**config.mk**
```make
export PLATFORM = asap7
export DESIGN_NAME = lsu_bus_master_flat
export DESIGN_NICKNAME = d
export VERILOG_FILES = /design/src/rtl/lsu_bus_master_pkg.sv /design/src/rtl/lsu_bus_master_if.sv /design/src/rtl/lsu_bus_master_lane_align.sv /design/src/rtl/lsu_bus_master.sv /design/src/flat_wrapper.sv
export SDC_FILE = /design/constraint.sdc
export NUM_CORES = 1
export LEC_CHECK = 0
export BUFFER_PORTS_ARGS = -buffer_cell BUFx4_ASAP7_75t_R
export CORE_MARGIN = 1
export CORE_UTILIZATION = 53
export CORNER = TC
export DETAILED_ROUTE_END_ITERATION = 10
export HOLD_SLACK_MARGIN = 8.0
export PLACE_DENSITY_LB_ADDON = 0.05
export SETUP_SLACK_MARGIN = 10.0
export SLEW_MARGIN = 20
export SYNTH_ARGS = -nofsm -noshare
export SYNTH_HDL_FRONTEND = slang
export SYNTH_SLANG_ARGS = --single-unit
```
**constraint.sdc**
```tcl
# times in ps, capacitances in fF
create_clock -name clk -period 400 [get_ports clk]
set_input_delay 0 -clock clk [delete_from_list [all_inputs] [get_ports clk]]
set_output_delay 0 -clock clk [all_outputs]
set_load 2 [all_outputs]
```
**src/rtl/lsu_bus_master_pkg.sv**
```systemverilog
// Shared definitions for the LSU bus master: access-size encodings, FSM states
// and the byte-lane count of the 32-bit data bus.
package lsu_bus_pkg;

    localparam int LANES = 4;

    localparam logic [1:0] SIZE_B = 2'b00;
    localparam logic [1:0] SIZE_H = 2'b01;
    localparam logic [1:0] SIZE_W = 2'b10;

    typedef enum logic [1:0] {
        IDLE = 2'd0,
        BUS  = 2'd1,
        RESP = 2'd2
    } state_t;

endpackage

```
**src/rtl/lsu_bus_master_if.sv**
```systemverilog
// SRAM-style memory bus between the LSU master and a memory slave.
interface lsu_bus_master_if
    import lsu_bus_pkg::*;
#(
    parameter int ADDR_W = 32,
    parameter int DATA_W = 32
) ();

    logic [ADDR_W-1:0] addr;
    logic              arvalid;
    logic              arready;
    logic              wen;
    logic [DATA_W-1:0] wdata;
    logic [LANES-1:0]  wmask;
    logic [DATA_W-1:0] rdata;
    logic              rvalid;
    logic              rready;

    modport master (
        output addr, arvalid, wen, wdata, wmask, rready,
        input  arready, rdata, rvalid
    );

    modport slave (
        input  addr, arvalid, wen, wdata, wmask, rready,
        output arready, rdata, rvalid
    );

endinterface

```
**src/rtl/lsu_bus_master_lane_align.sv**
```systemverilog
// Combinational byte-lane alignment: store mask/data replication and load
// shift with sign/zero extension. Shared with the IFU.
module lsu_lane_align
    import lsu_bus_pkg::*;
(
    input  logic [1:0]       i_size,
    input  logic [1:0]       i_off,
    input  logic [31:0]      i_wdata,
    input  logic [31:0]      i_rdata,
    input  logic             i_unsigned,
    output logic [LANES-1:0] o_wmask,
    output logic [31:0]      o_wdata,
    output logic [31:0]      o_rdata
);

    logic [15:0] w_sh;

    // Half accesses ignore off[0]; word and reserved sizes ignore the offset.
    always_comb begin
        o_wmask = '0;
        o_wdata = '0;
        o_rdata = '0;
        w_sh    = '0;
        case (i_size)
            SIZE_B: begin
                o_wmask = 4'b0001 << i_off;
                o_wdata = {4{i_wdata[7:0]}};
                w_sh    = 16'(i_rdata >> {i_off, 3'b000});
                o_rdata = {{24{~i_unsigned & w_sh[7]}}, w_sh[7:0]};
            end
            SIZE_H: begin
                o_wmask = 4'b0011 << {i_off[1], 1'b0};
                o_wdata = {2{i_wdata[15:0]}};
                w_sh    = 16'(i_rdata >> {i_off[1], 4'b0000});
                o_rdata = {{16{~i_unsigned & w_sh[15]}}, w_sh};
            end
            default: begin
                o_wmask = 4'b1111;
                o_wdata = i_wdata;
                o_rdata = i_rdata;
            end
        endcase
    end

endmodule

```
**src/rtl/lsu_bus_master.sv**
```systemverilog
// LSU bus master: one load/store at a time onto the SRAM-style bus.
// Optional LSU_MISALIGN_CHECK_EN reports misaligned half/word accesses as errors.
module lsu_bus_master
    import lsu_bus_pkg::*;
#(
    parameter int ADDR_W = 32,
    parameter int DATA_W = 32
) (
    input  logic              clk,
    input  logic              rst,
    input  logic              req_valid,
    output logic              req_ready,
    input  logic [ADDR_W-1:0] req_addr,
    input  logic              req_wen,
    input  logic [DATA_W-1:0] req_wdata,
    input  logic [1:0]        req_size,
    input  logic              req_unsigned,
    output logic              resp_valid,
    input  logic              resp_ready,
    output logic [DATA_W-1:0] resp_rdata,
    output logic              resp_err,
    lsu_bus_master_if.master  bus
);

    state_t            r_state;
    state_t            w_nextState;
    logic [ADDR_W-1:0] r_addr;
    logic              r_wen;
    logic [1:0]        r_size;
    logic [1:0]        r_off;
    logic              r_unsigned;
    logic [DATA_W-1:0] r_wdata;
    logic [LANES-1:0]  r_wmask;
    logic [DATA_W-1:0] r_rdata;

    logic [1:0]        w_size;
    logic [1:0]        w_off;
    logic [LANES-1:0]  w_wmask;
    logic [DATA_W-1:0] w_wdata;
    logic [DATA_W-1:0] w_loadData;

`ifdef LSU_MISALIGN_CHECK_EN
    logic r_err;
    logic w_misalign;
    assign w_misalign = ((req_size == SIZE_H) && req_addr[0]) ||
                        (req_size[1] && (req_addr[1:0] != 2'b00));
`endif

    // The aligner sees the live request in IDLE and the latched one afterwards.
    assign w_size = (r_state == IDLE) ? req_size       : r_size;
    assign w_off  = (r_state == IDLE) ? req_addr[1:0]  : r_off;

    lsu_lane_align u_align (
        .i_size     (w_size),
        .i_off      (w_off),
        .i_wdata    (req_wdata),
        .i_rdata    (bus.rdata),
        .i_unsigned (r_unsigned),
        .o_wmask    (w_wmask),
        .o_wdata    (w_wdata),
        .o_rdata    (w_loadData)
    );

    always_ff @(posedge clk) begin
        if (rst) r_state <= IDLE;
        else     r_state <= w_nextState;
    end

    always_comb begin
        w_nextState = r_state;
        case (r_state)
            IDLE: begin
                if (req_valid) begin
`ifdef LSU_MISALIGN_CHECK_EN
                    w_nextState = w_misalign ? RESP : BUS;
`else
                    w_nextState = BUS;
`endif
                end
            end
            BUS:     if (bus.rvalid) w_nextState = RESP;
            RESP:    if (resp_ready) w_nextState = IDLE;
            default: w_nextState = IDLE;
        endcase
    end

    always_ff @(posedge clk) begin
        if (rst) begin
            r_addr     <= '0;
            r_wen      <= 1'b0;
            r_size     <= '0;
            r_off      <= '0;
            r_unsigned <= 1'b0;
            r_wdata    <= '0;
            r_wmask    <= '0;
            r_rdata    <= '0;
`ifdef LSU_MISALIGN_CHECK_EN
            r_err      <= 1'b0;
`endif
        end else begin
            case (r_state)
                IDLE: begin
                    if (req_valid) begin
                        r_addr     <= {req_addr[ADDR_W-1:2], 2'b00};
                        r_wen      <= req_wen;
                        r_size     <= req_size;
                        r_off      <= req_addr[1:0];
                        r_unsigned <= req_unsigned;
                        r_wdata    <= req_wen ? w_wdata : '0;
                        r_wmask    <= req_wen ? w_wmask : '0;
                        r_rdata    <= '0;
`ifdef LSU_MISALIGN_CHECK_EN
                        r_err      <= w_misalign;
`endif
                    end
                end
                BUS: begin
                    if (bus.rvalid) r_rdata <= r_wen ? '0 : w_loadData;
                end
                default: ;
            endcase
        end
    end

    // Bus outputs are forced to zero outside BUS so nothing stale leaks out.
    always_comb begin
        req_ready   = (r_state == IDLE);
        bus.arvalid = (r_state == BUS);
        bus.rready  = (r_state == BUS);
        bus.addr    = (r_state == BUS) ? r_addr  : '0;
        bus.wen     = (r_state == BUS) ? r_wen   : 1'b0;
        bus.wdata   = (r_state == BUS) ? r_wdata : '0;
        bus.wmask   = (r_state == BUS) ? r_wmask : '0;
        resp_valid  = (r_state == RESP);
        resp_rdata  = (r_state == RESP) ? r_rdata : '0;
`ifdef LSU_MISALIGN_CHECK_EN
        resp_err    = (r_state == RESP) ? r_err : 1'b0;
`else
        resp_err    = 1'b0;
`endif
    end

endmodule

```
**src/flat_wrapper.sv**
```systemverilog
// flat-port wrapper written by rule: the top's interface ports become plain ports
module lsu_bus_master_flat import lsu_bus_pkg::*;
#(
    parameter int ADDR_W = 32,
    parameter int DATA_W = 32
)
  (clk, rst, req_valid, req_ready, req_addr, req_wen, req_wdata, req_size, req_unsigned, resp_valid, resp_ready, resp_rdata, resp_err, bus_addr, bus_arvalid, bus_wen, bus_wdata, bus_wmask, bus_rready, bus_arready, bus_rdata, bus_rvalid);
  lsu_bus_master_if #(.ADDR_W(ADDR_W), .DATA_W(DATA_W)) bus_i ();
  input  logic clk;
  input  logic rst;
  input  logic req_valid;
  output logic req_ready;
  input  logic [ADDR_W-1:0] req_addr;
  input  logic req_wen;
  input  logic [DATA_W-1:0] req_wdata;
  input  logic [1:0] req_size;
  input  logic req_unsigned;
  output logic resp_valid;
  input  logic resp_ready;
  output logic [DATA_W-1:0] resp_rdata;
  output logic resp_err;
  output wire logic [$bits(bus_i.addr)-1:0] bus_addr;
  output wire logic [$bits(bus_i.arvalid)-1:0] bus_arvalid;
  output wire logic [$bits(bus_i.wen)-1:0] bus_wen;
  output wire logic [$bits(bus_i.wdata)-1:0] bus_wdata;
  output wire logic [$bits(bus_i.wmask)-1:0] bus_wmask;
  output wire logic [$bits(bus_i.rready)-1:0] bus_rready;
  input wire logic [$bits(bus_i.arready)-1:0] bus_arready;
  input wire logic [$bits(bus_i.rdata)-1:0] bus_rdata;
  input wire logic [$bits(bus_i.rvalid)-1:0] bus_rvalid;
  assign bus_addr = bus_i.addr;
  assign bus_arvalid = bus_i.arvalid;
  assign bus_wen = bus_i.wen;
  assign bus_wdata = bus_i.wdata;
  assign bus_wmask = bus_i.wmask;
  assign bus_rready = bus_i.rready;
  assign bus_i.arready = bus_arready;
  assign bus_i.rdata = bus_rdata;
  assign bus_i.rvalid = bus_rvalid;
  lsu_bus_master #(.ADDR_W(ADDR_W), .DATA_W(DATA_W)) u_core (.clk(clk), .rst(rst), .req_valid(req_valid), .req_ready(req_ready), .req_addr(req_addr), .req_wen(req_wen), .req_wdata(req_wdata), .req_size(req_size), .req_unsigned(req_unsigned), .resp_valid(resp_valid), .resp_ready(resp_ready), .resp_rdata(resp_rdata), .resp_err(resp_err), .bus(bus_i));
endmodule
```
==> results of run 1 <==
## state kept, by name, indices dropped and copies added (netlist names)
signal             flops
u_core.r_wen           1
u_core.r_size          2
u_core.r_addr         30
u_core.r_wdata        32
u_core.r_rdata        32
u_core.r_unsigned      1
u_core.r_off           2
u_core.r_state         2
u_core.r_wmask         4
## cell usage after synthesis, drive strengths merged (2+ instances only)
cell type and count:
DFFHQN 106, OA211 63, AOI221 7, AO21 40, AND3 65, NOR2 116
OR2 4, AO32 6, OA22 10, AOI22 3, OA21 23, AOI21 8
NAND2 51, OR3 4, OAI21 16, AND2 21, BUF 64, OR4 2
AOI211 8, OAI22 5, INV 39, AO22 11, AO222 15
## worst max-delay path, stage by stage, from the launching register on
cell and delay, ps:
DFFHQNx1 66, BUFx3 45, INVx1 46, NAND2x1 44, BUFx6f 36, NOR2x1 21, BUFx4 31
## per-layer routing
layer | up-vias | track usage (%)
M2 | 4535 | 29.4
M5 | 0 | 4.20
M4 | 135 | 5.04
M3 | 630 | 28.1
M6 | 0 | 0
M1 | 3291 | -
M7 | - | 0
## power by group through the flow
| stage | clock (mW) | combinational [mW] | sequential (mW) |
|---|---|---|---|
| after floorplan | 0 | 0.177 | 0.367 |
| after global placement | 0 | 0.230 | 0.369 |
| after detailed placement | 0 | 0.233 | 0.369 |
| after CTS | 0.195 | 0.275 | 0.356 |
| after global routing | 0.203 | 0.305 | 0.357 |
| final | 0.194 | 0.294 | 0.356 |
## final cells by class
cell class                 count  share of cell area, %
multi-input combinational    482                   38.8
timing repair buffer         476                   32.0
sequential                   106                   24.0
tap                           94                   2.13
clock buffer                  15                   1.46
inverter                      39                   1.38
tie                            3                  0.102
clock inverter                 1                 0.0905
## through the flow
| stage | setup WS, ps | hold WS, ps | utilization [%] | area, sq um |
|---|---|---|---|---|
| after detailed placement | 42.8 | 36.9 | 66.7 | 108 |
| after CTS | 10.9 | -12.6 | 76.7 | 125 |
| after global routing | 9.24 | 9.52 | 79.3 | 129 |
| after global placement | 46.0 | 36.2 | 66.7 | 108 |
| final | 22.8 | 11.6 | 79.3 | 129 |
| after floorplan | 72.2 | 10.7 | - | 87.6 |
## how the worst max path moves through the flow
stage                            from                  to  slack, ps  cells after the start
floorplan           u_core.r_state[0]  u_core.r_rdata[20]         72                      9
global placement    u_core.r_state[1]  u_core.r_rdata[29]         46                      7
finish              u_core.r_state[1]       resp_rdata[8]         23                      6
detailed placement  u_core.r_state[0]  u_core.r_rdata[16]         43                      7
CTS                 u_core.r_state[0]        bus_wmask[1]         11                      6
global route        u_core.r_state[1]       resp_rdata[8]          9                      6
## cell usage in the layout, fill, tap and decap left out, types with 3 or more instances in the layout
cell / count
AOI211x1: 8
AND3x1: 65
AND2x2: 20
DFFHQNx1: 106
OAI21x1: 16
TIELOx1: 3
BUFx10: 3
INVx1: 37
OA21x2: 23
OA22x2: 10
OAI22x1: 5
OR2x2: 4
AO32x1: 6
OA211x2: 63
AO21x1: 39
BUFx6f: 3
OR3x1: 3
NOR2x1: 116
AOI22x1: 3
AOI221x1: 7
AO222x2: 15
AOI21x1: 8
BUFx4: 216
AO22x1: 11
BUFx4f: 3
BUFx3: 18
BUFx2: 247
NAND2x1: 50
## logic make-up after synthesis
family / after synthesis
DFF: 106
and+or+nand+nor: 265
buffers and inverters: 103
AOI/OAI and AO/OA: 217
other: 1
## repair_timing
action / 4_1_cts / 5_1_grt
hold buffers: 197 / 50
setup buffers: 0 / 5
gates resized for setup: 0 / 5
endpoints found under the hold margin: 102 / 39
endpoints found under the setup margin: 0 / 52
==> impl_metrics.py, run 1 <==
metrics = {
    "sta": {
        "finalHoldViolCount": 0,
        "finalCritPeriodShare_pct": 94.3,
        "max_freq_ghz": 2.65,
        "rsz0062_at_grt": "no",
        "fin_skew_ps": 4.29,
        "report.final.slew_viol_count": 0,
        "finalSetupViolCount": 0,
        "tns_ps": 0,
        "tightest_slew_ps": 140,
        "slew-limit-headroom_pct": 56.3,
        "period_needed_ps": 377,
    },
    "logic_synthesis": {
        "synth_top_area_share_pct": 35.3,
        "postSynthAreaPerCell_sq_um": 0.127,
        "synthCells": 692,
        "yosys.area_share.simple_pct": 26.6,
        "synth_top_cell_by_area": "DFFHQNx1",
        "ys_seq_area_share_pct": 35.3,
        "synth-compound-area-share_pct": 30.4,
        "yosysWarningCount": 1,
        "synthAdderAreaFrac_pct": 0,
        "netlist_area_sq_um": 87.6,
        "synth_ff_type": "DFFHQNx1",
        "synthDistinctLibCells": 32,
        "synth-xor-area-share_pct": 0,
        "ys_ff_latch": 106,
        "netlist_top_cells_area": "DFFHQNx1 (35%), NOR2x1 (12%), OA211x2 (8.4%), AND3x1 (6.5%), NAND2x1 (5.0%)",
        "synth_comb_area_leader": "compound AO/OA/AOI/OAI gates",
        "async_reset_ff_share_pct": 0,
    },
    "power_and_ir_drop": {
        "pwr-share-comb_pct": 34.9,
        "powerDensity_nw_per_um2": 6560,
        "pwr-share-seq_pct": 42.1,
        "cellLeakagePower_nw": 125,
        "p_switching_mw": 0.262,
        "p_int_mw": 0.582,
        "power_switching_share_pct": 31.0,
        "peakVddDrop_uv": 2900,
        "pwr-share-clk_pct": 23.0,
        "finalPower_mw": 0.845,
    },
    "layout": {
        "regArea_sq_um": 30.9,
        "fill_cells": 756,
        "diodes": 0,
        "multi_input_area_sq_um": 50.0,
        "area_growth_pct": 47.1,
        "layout-drive-gt1-share_pct": 56.5,
        "fin_nets": 1223,
        "fin_cells": 1216,
    },
    "clock_network": {
        "cts_root_buf": "BUFx4",
        "clockBufferDepth": 2,
        "cts_sinks": 106,
        "clkTransAtPathRegs_ps": 31,
        "htreeDepth": 3,
        "cts_buffers": 9,
        "clk-insertion-delay-late_ps": 68,
        "cts_tree": "done",
    },
    "die": {
        "row_count": 47,
        "chipWidth_um": 14.9,
        "start_util_pct": 53.9,
        "die_y_um": 14.9,
        "core-area_sq_um": 162,
        "io_pins": 212,
        "design.die.area_sq_um": 221,
    },
    "global_route": {
        "grt_use_total_pct": 13.7,
        "grt_max_degree": 61,
        "grt_pass1_wl_mm": 3.96,
        "grt_pass1_vias": 8010,
        "gr-total-overflow": 0,
    },
    "drt": {
        "top_layer_used": "M5",
        "post_drt_via_cell_ratio": 7.06,
        "first_pass_iters": 4,
        "drc": 0,
        "wl_mm": 2.58,
        "drtIter0Drc": 242,
        "route.m4.wl_um": 306,
        "wl_per_cell_um": 2.12,
        "wirelength_m2_um": 883,
        "routed-wl-m3_mm": 1.26,
        "vias": 8591,
        "ant_nets": 0,
    },
    "placed_design": {
        "place_hpwl_mm": 1.67,
        "io_buffers": 207,
        "placedCellCount": 948,
        "globalplace.congestion": 0.598,
    },
    "setup_path": {
        "cp.required_ps": 400,
        "reg2reg_depth": 7,
        "start_kind": "flop",
        "reg2reg_slack_ps": 27,
        "worstSetupEndpointType": "output port",
        "arrival_ps": 377,
        "worst-setup-path-type": "flop to output port",
        "r2r_start": "u_core.r_state[1]",
        "worst-path-max-fanout": 24,
        "r2r_end": "u_core.r_wdata[14]",
    },
    "min_path": {
        "whs_path_depth": 5,
        "hold_start": "bus_rvalid",
        "whs_endpoint": "u_core.r_rdata[14]",
        "min_path_type": "primary input to flop",
    },
    "status": {
        "status": "finished clean",
    },
    "run": {
        "cap_violations": 0,
    },
}
Note: power is estimated with default switching activity, not from simulation.
==> run 2: changes to the inputs <==
- clock period: 400 -> 430 ps (I/O delays scaled with it)
==> impl_metrics.py, run 2 (same netlist as run 1, synthesis figures left out) <==
metrics = {
    "status": {
        "status": "finished clean",
    },
    "setup_path": {
        "worstSetupEndpointType": "output port",
        "cp_slowest_stage_delay_ps": 94,
        "start_kind": "flop",
        "cp_num_buf_inv": 4,
        "path_delay_family": "buffers and inverters",
        "critPathMostFrequentCell": "BUFx3",
        "arrival_ps": 403,
        "cp.required_ps": 430,
        "worst-setup-path-type": "flop to output port",
        "crit_chain": "BUFx3, INVx1, NAND2x1, BUFx3, NOR2x1, BUFx4",
        "worst-path-max-fanout": 50,
        "crit_slowest_cell": "BUFx3",
    },
    "global_route": {
        "gr-total-overflow": 0,
        "grt_max_degree": 83,
        "grt_use_total_pct": 13.2,
        "grt_pass1_wl_mm": 3.85,
        "grt_pass1_vias": 7822,
    },
    "die": {
        "design.die.area_sq_um": 221,
        "core-area_sq_um": 162,
        "row_count": 47,
        "io_pins": 212,
        "die_y_um": 14.9,
        "chipWidth_um": 14.9,
        "start_util_pct": 53.9,
    },
    "drt": {
        "wirelength_m2_um": 878,
        "first_pass_iters": 4,
        "wl_mm": 2.54,
        "wl_per_cell_um": 2.10,
        "drc": 0,
        "ant_nets": 0,
        "vias": 8621,
        "drtIter0Drc": 214,
        "route.m4.wl_um": 326,
        "routed-wl-m3_mm": 1.20,
        "post_drt_via_cell_ratio": 7.15,
    },
    "sta": {
        "fin_skew_ps": 4.34,
        "tns_ps": 0,
        "rsz0062_at_grt": "no",
        "hold_slack_ps": 10.4,
        "setup_slack_ps": 27.0,
        "max_freq_ghz": 2.48,
        "slew-limit-headroom_pct": 33.3,
        "finalSetupViolCount": 0,
        "tightest_slew_ps": 213,
        "finalCritPeriodShare_pct": 93.7,
        "finalHoldViolCount": 0,
        "period_needed_ps": 403,
        "report.final.slew_viol_count": 0,
    },
    "power_and_ir_drop": {
        "powerDensity_nw_per_um2": 5940,
        "cellLeakagePower_nw": 124,
        "peakVddDrop_uv": 2350,
    },
    "placed_design": {
        "io_buffers": 207,
        "globalplace.congestion": 0.594,
        "placed_area_sq_um": 108,
        "placedCellCount": 943,
        "dp_slack_ps": 66.6,
        "place_hpwl_mm": 1.66,
    },
    "layout": {
        "diodes": 0,
        "reg_top3": "u_core.r_rdata (32), u_core.r_wdata (32), u_core.r_addr (30)",
        "fill_cells": 776,
        "final_common_cell": "BUFx2",
        "layout_common_cells": "BUFx2 (246), BUFx4 (216), NOR2x1 (116), DFFHQNx1 (106), AND3x1 (65)",
        "area_growth_pct": 46.2,
        "fin_cells": 1206,
        "layout-drive-gt1-share_pct": 56.1,
        "fin_nets": 1214,
        "design_area_sq_um": 128,
    },
    "run": {
        "cap_violations": 0,
    },
    "clock_network": {
        "clockBufferDepth": 2,
        "htreeDepth": 3,
        "cts_tree": "done",
        "cts_root_buf": "BUFx4",
        "cts_sinks": 106,
        "cts_buffers": 9,
        "clkTransAtPathRegs_ps": 31,
        "clk-insertion-delay-late_ps": 67,
    },
    "min_path": {
        "min_path_type": "primary input to flop",
    },
}
==> run 2: changes by cell type in the layout (fill, tap and decap cells not counted), sizes merged <==
cell,change
BUF,-12
INV,+2
==> run 2: layout make-up <==
type / count / area [sq um] / area share (%)
Multi-Input combinational cell: 482 / 50.0 / 39.1
Timing Repair Buffer: 467 / 40.8 / 31.9
Sequential cell: 106 / 30.9 / 24.2
Tap cell: 94 / 2.74 / 2.14
Inverter: 39 / 1.78 / 1.39
Clock buffer: 12 / 1.36 / 1.06
Clock inverter: 3 / 0.262 / 0.205
Tie cell: 3 / 0.131 / 0.103
==> run 2: worst register-to-register path, stage by stage (launching register included) <==
cell	delay, ps
DFFHQNx1	67
BUFx3	38
INVx1	21
NAND2x1	17
INVx1	19
AO21x2	59
BUFx3	63
NOR2x1	19
AOI221x1	15
BUFx2	28
AOI211x1	14
BUFx2	24
==> run 2: path summary, 6_finish.rpt <==
check	startpoint	endpoint	slack, ps	cells after the start
max	u_core.r_state[0]	bus_wmask[1]	27	6
min	req_size[0]	u_core.r_size[0]	10	5
max reg2reg	u_core.r_state[0]	u_core.r_rdata[13]	35	11
min reg2reg	u_core.r_rdata[6]	u_core.r_rdata[6]	66	2
==> run 2: timing repair <==
action,CTS,global route
gates resized for setup,0,1
hold endpoints to repair,100,41
setup endpoints to repair,0,15
setup buffers,0,0
hold buffers,193,53
==> run 2: routing by layer <==
metal	up-vias	global-route usage (%)	share of wire, %
M7	-	0	0
M2	4498	29.0	35
M5	0	5.08	5.4
M1	3272	-	-
M3	695	26.0	47
M4	156	4.64	13
M6	0	0	0
==> run 2: power breakdown <==
group,leakage [nW],internal (mW),switching (mW),total [mW]
clock network,1.96,0.0598,0.0986,0.158
registers,23.6,0.316,0.0145,0.331
logic,98.6,0.142,0.129,0.271
total,124,0.518,0.242,0.761
==> run 2: stage by stage <==
stage | power [mW] | utilization (%)
6_report | 0.761 | 78.8
5_1_grt | 0.779 | 78.8
4_1_cts | 0.743 | 76.0
3_5_place_dp | 0.559 | 66.4
3_3_place_gp | 0.556 | 66.4
2_1_floorplan | 0.507 | -
==> run 3: changes to the inputs <==
- BUFFER_PORTS_ARGS: -buffer_cell BUFx4_ASAP7_75t_R -> not set
- CORE_ASPECT_RATIO: not set -> 0.9
- CORE_UTILIZATION: 53 -> 60
- DONT_BUFFER_PORTS: not set -> 1
==> impl_metrics.py, run 3 (same netlist as run 1, synthesis figures left out) <==
metrics = {
    "power_and_ir_drop": {
        "finalPower_mw": 0.767,
        "peakVddDrop_uv": 3340,
        "powerDensity_nw_per_um2": 6780,
        "cellLeakagePower_nw": 98.3,
    },
    "setup_path": {
        "start_kind": "flop",
        "worstSetupEndpointType": "flop",
        "cp_slowest_stage_delay_ps": 67,
        "crit_chain": "NAND2x2, INVx5, OR3x1, NAND2x1, BUFx3, AO222x2, BUFx2, AO22x1, BUFx2, AND2x2, BUFx2",
        "crit_slowest_cell": "DFFHQNx1",
        "worst-setup-path-type": "flop to flop",
        "worst-path-max-fanout": 20,
        "arrival_ps": 468,
        "critPathMostFrequentCell": "BUFx2",
        "cp.required_ps": 488,
        "reg2reg_depth": 11,
    },
    "layout": {
        "area_growth_pct": 29.2,
        "fin_nets": 1093,
        "reg_top3": "u_core.r_rdata (32), u_core.r_wdata (32), u_core.r_addr (30)",
        "fill_cells": 678,
        "layout-drive-gt1-share_pct": 50.7,
        "fin_cells": 1075,
        "layout_common_cells": "BUFx2 (332), NOR2x1 (116), DFFHQNx1 (106), AND3x1 (65), OA211x2 (63)",
        "final_common_cell": "BUFx2",
        "multi_input_area_sq_um": 49.9,
        "diodes": 0,
        "regArea_sq_um": 30.9,
    },
    "placed_design": {
        "placedCellCount": 727,
        "globalplace.congestion": 0.620,
        "place_hpwl_mm": 1.49,
        "io_buffers": 0,
        "dp_slack_ps": 64.8,
    },
    "clock_network": {
        "clkTransAtPathRegs_ps": 31,
        "htreeDepth": 3,
        "hold_buffers": 151,
        "clk-insertion-delay-late_ps": 69,
        "cts_buffers": 9,
        "cts_sinks": 106,
        "cts_tree": "done",
        "cts_root_buf": "BUFx4",
        "cts_resized": 0,
        "cts_setup_buffers": 0,
        "clockBufferDepth": 2,
    },
    "drt": {
        "post_drt_via_cell_ratio": 7.52,
        "wl_per_cell_um": 2.33,
        "drtIter0Drc": 239,
        "vias": 8088,
        "wl_mm": 2.51,
        "drc": 0,
        "first_pass_iters": 4,
        "route.m4.wl_um": 389,
        "top_layer_used": "M5",
        "ant_nets": 0,
        "wirelength_m2_um": 780,
        "routed-wl-m3_mm": 1.21,
    },
    "sta": {
        "tns_ps": 0,
        "hold_slack_ps": -40.1,
        "report.final.slew_viol_count": 0,
        "fin_skew_ps": 4.87,
        "tightest_slew_ps": 227,
        "max_freq_ghz": 2.44,
        "finalCritPeriodShare_pct": 95.4,
        "rsz0062_at_grt": "no",
        "setup_slack_ps": 19.7,
        "slew-limit-headroom_pct": 29.1,
        "finalHoldViolCount": 31,
        "finalSetupViolCount": 0,
        "period_needed_ps": 410,
    },
    "status": {
        "violations": "hold timing",
        "status": "finished, violations left",
    },
    "global_route": {
        "grt_use_total_pct": 13.7,
        "gr-total-overflow": 0,
        "grt_max_degree": 83,
        "grt_pass1_wl_mm": 3.43,
        "grt_pass1_vias": 6628,
    },
    "min_path": {
        "min_path_type": "primary input to flop",
        "whs_path_depth": 2,
    },
    "die": {
        "io_pins": 212,
        "design.die.area_sq_um": 198,
        "die_y_um": 13.5,
        "start_util_pct": 60.8,
        "row_count": 42,
        "core-area_sq_um": 144,
        "chipWidth_um": 14.7,
    },
    "run": {
        "cap_violations": 0,
    },
}
run 3: path summary, 6_finish.rpt:
kind / to / from / slack (ps)
setup / recovery: u_core.r_wdata[24] / u_core.r_state[0] / 20
hold / removal: u_core.r_rdata[6] / bus_rdata[6] / -40
setup reg to reg: u_core.r_wdata[24] / u_core.r_state[0] / 20
hold reg to reg: u_core.r_rdata[6] / u_core.r_rdata[6] / 67
run 3: worst max-delay path, delay by kind of cell (launching register included):
| family | cells | cell delay, ps |
|---|---|---|
| AOI/OAI and AO/OA | 2 | 57 |
| buffers and inverters | 5 | 122 |
| DFF | 1 | 67 |
| and+or+nand+nor | 4 | 147 |
run 3: where the power goes:
part	switching, mW	internal (mW)
logic	0.127	0.125
registers	0.0148	0.316
clock network	0.0994	0.0852
total	0.241	0.526
run 3: metal layers:
layer | vias to the layer above | global-route usage (%)
M1 | 3030 | -
M2 | 4162 | 29.7
M3 | 755 | 26.1
M4 | 141 | 6.94
M5 | 0 | 4.55
M6 | 0 | 0
M7 | - | 0
run 3: layout make-up:
| type | count | area share [%] |
|---|---|---|
| multi-input combinational | 482 | 44.1 |
| sequential | 106 | 27.3 |
| timing repair buffer | 346 | 22.9 |
| tap | 84 | 2.17 |
| clock buffer | 13 | 1.62 |
| inverter | 39 | 1.57 |
| clock inverter | 2 | 0.155 |
| tie | 3 | 0.116 |
run 3: through the flow:
stage	area, sq um	util [%]	hold WS (ps)
final	113	78.6	-40.1
after global routing	113	78.6	-42.8
after CTS	99.5	69.1	-45.0
after detailed placement	86.4	60.1	-1.05
after global placement	86.4	60.1	-1.41
after floorplan	87.6	-	10.7
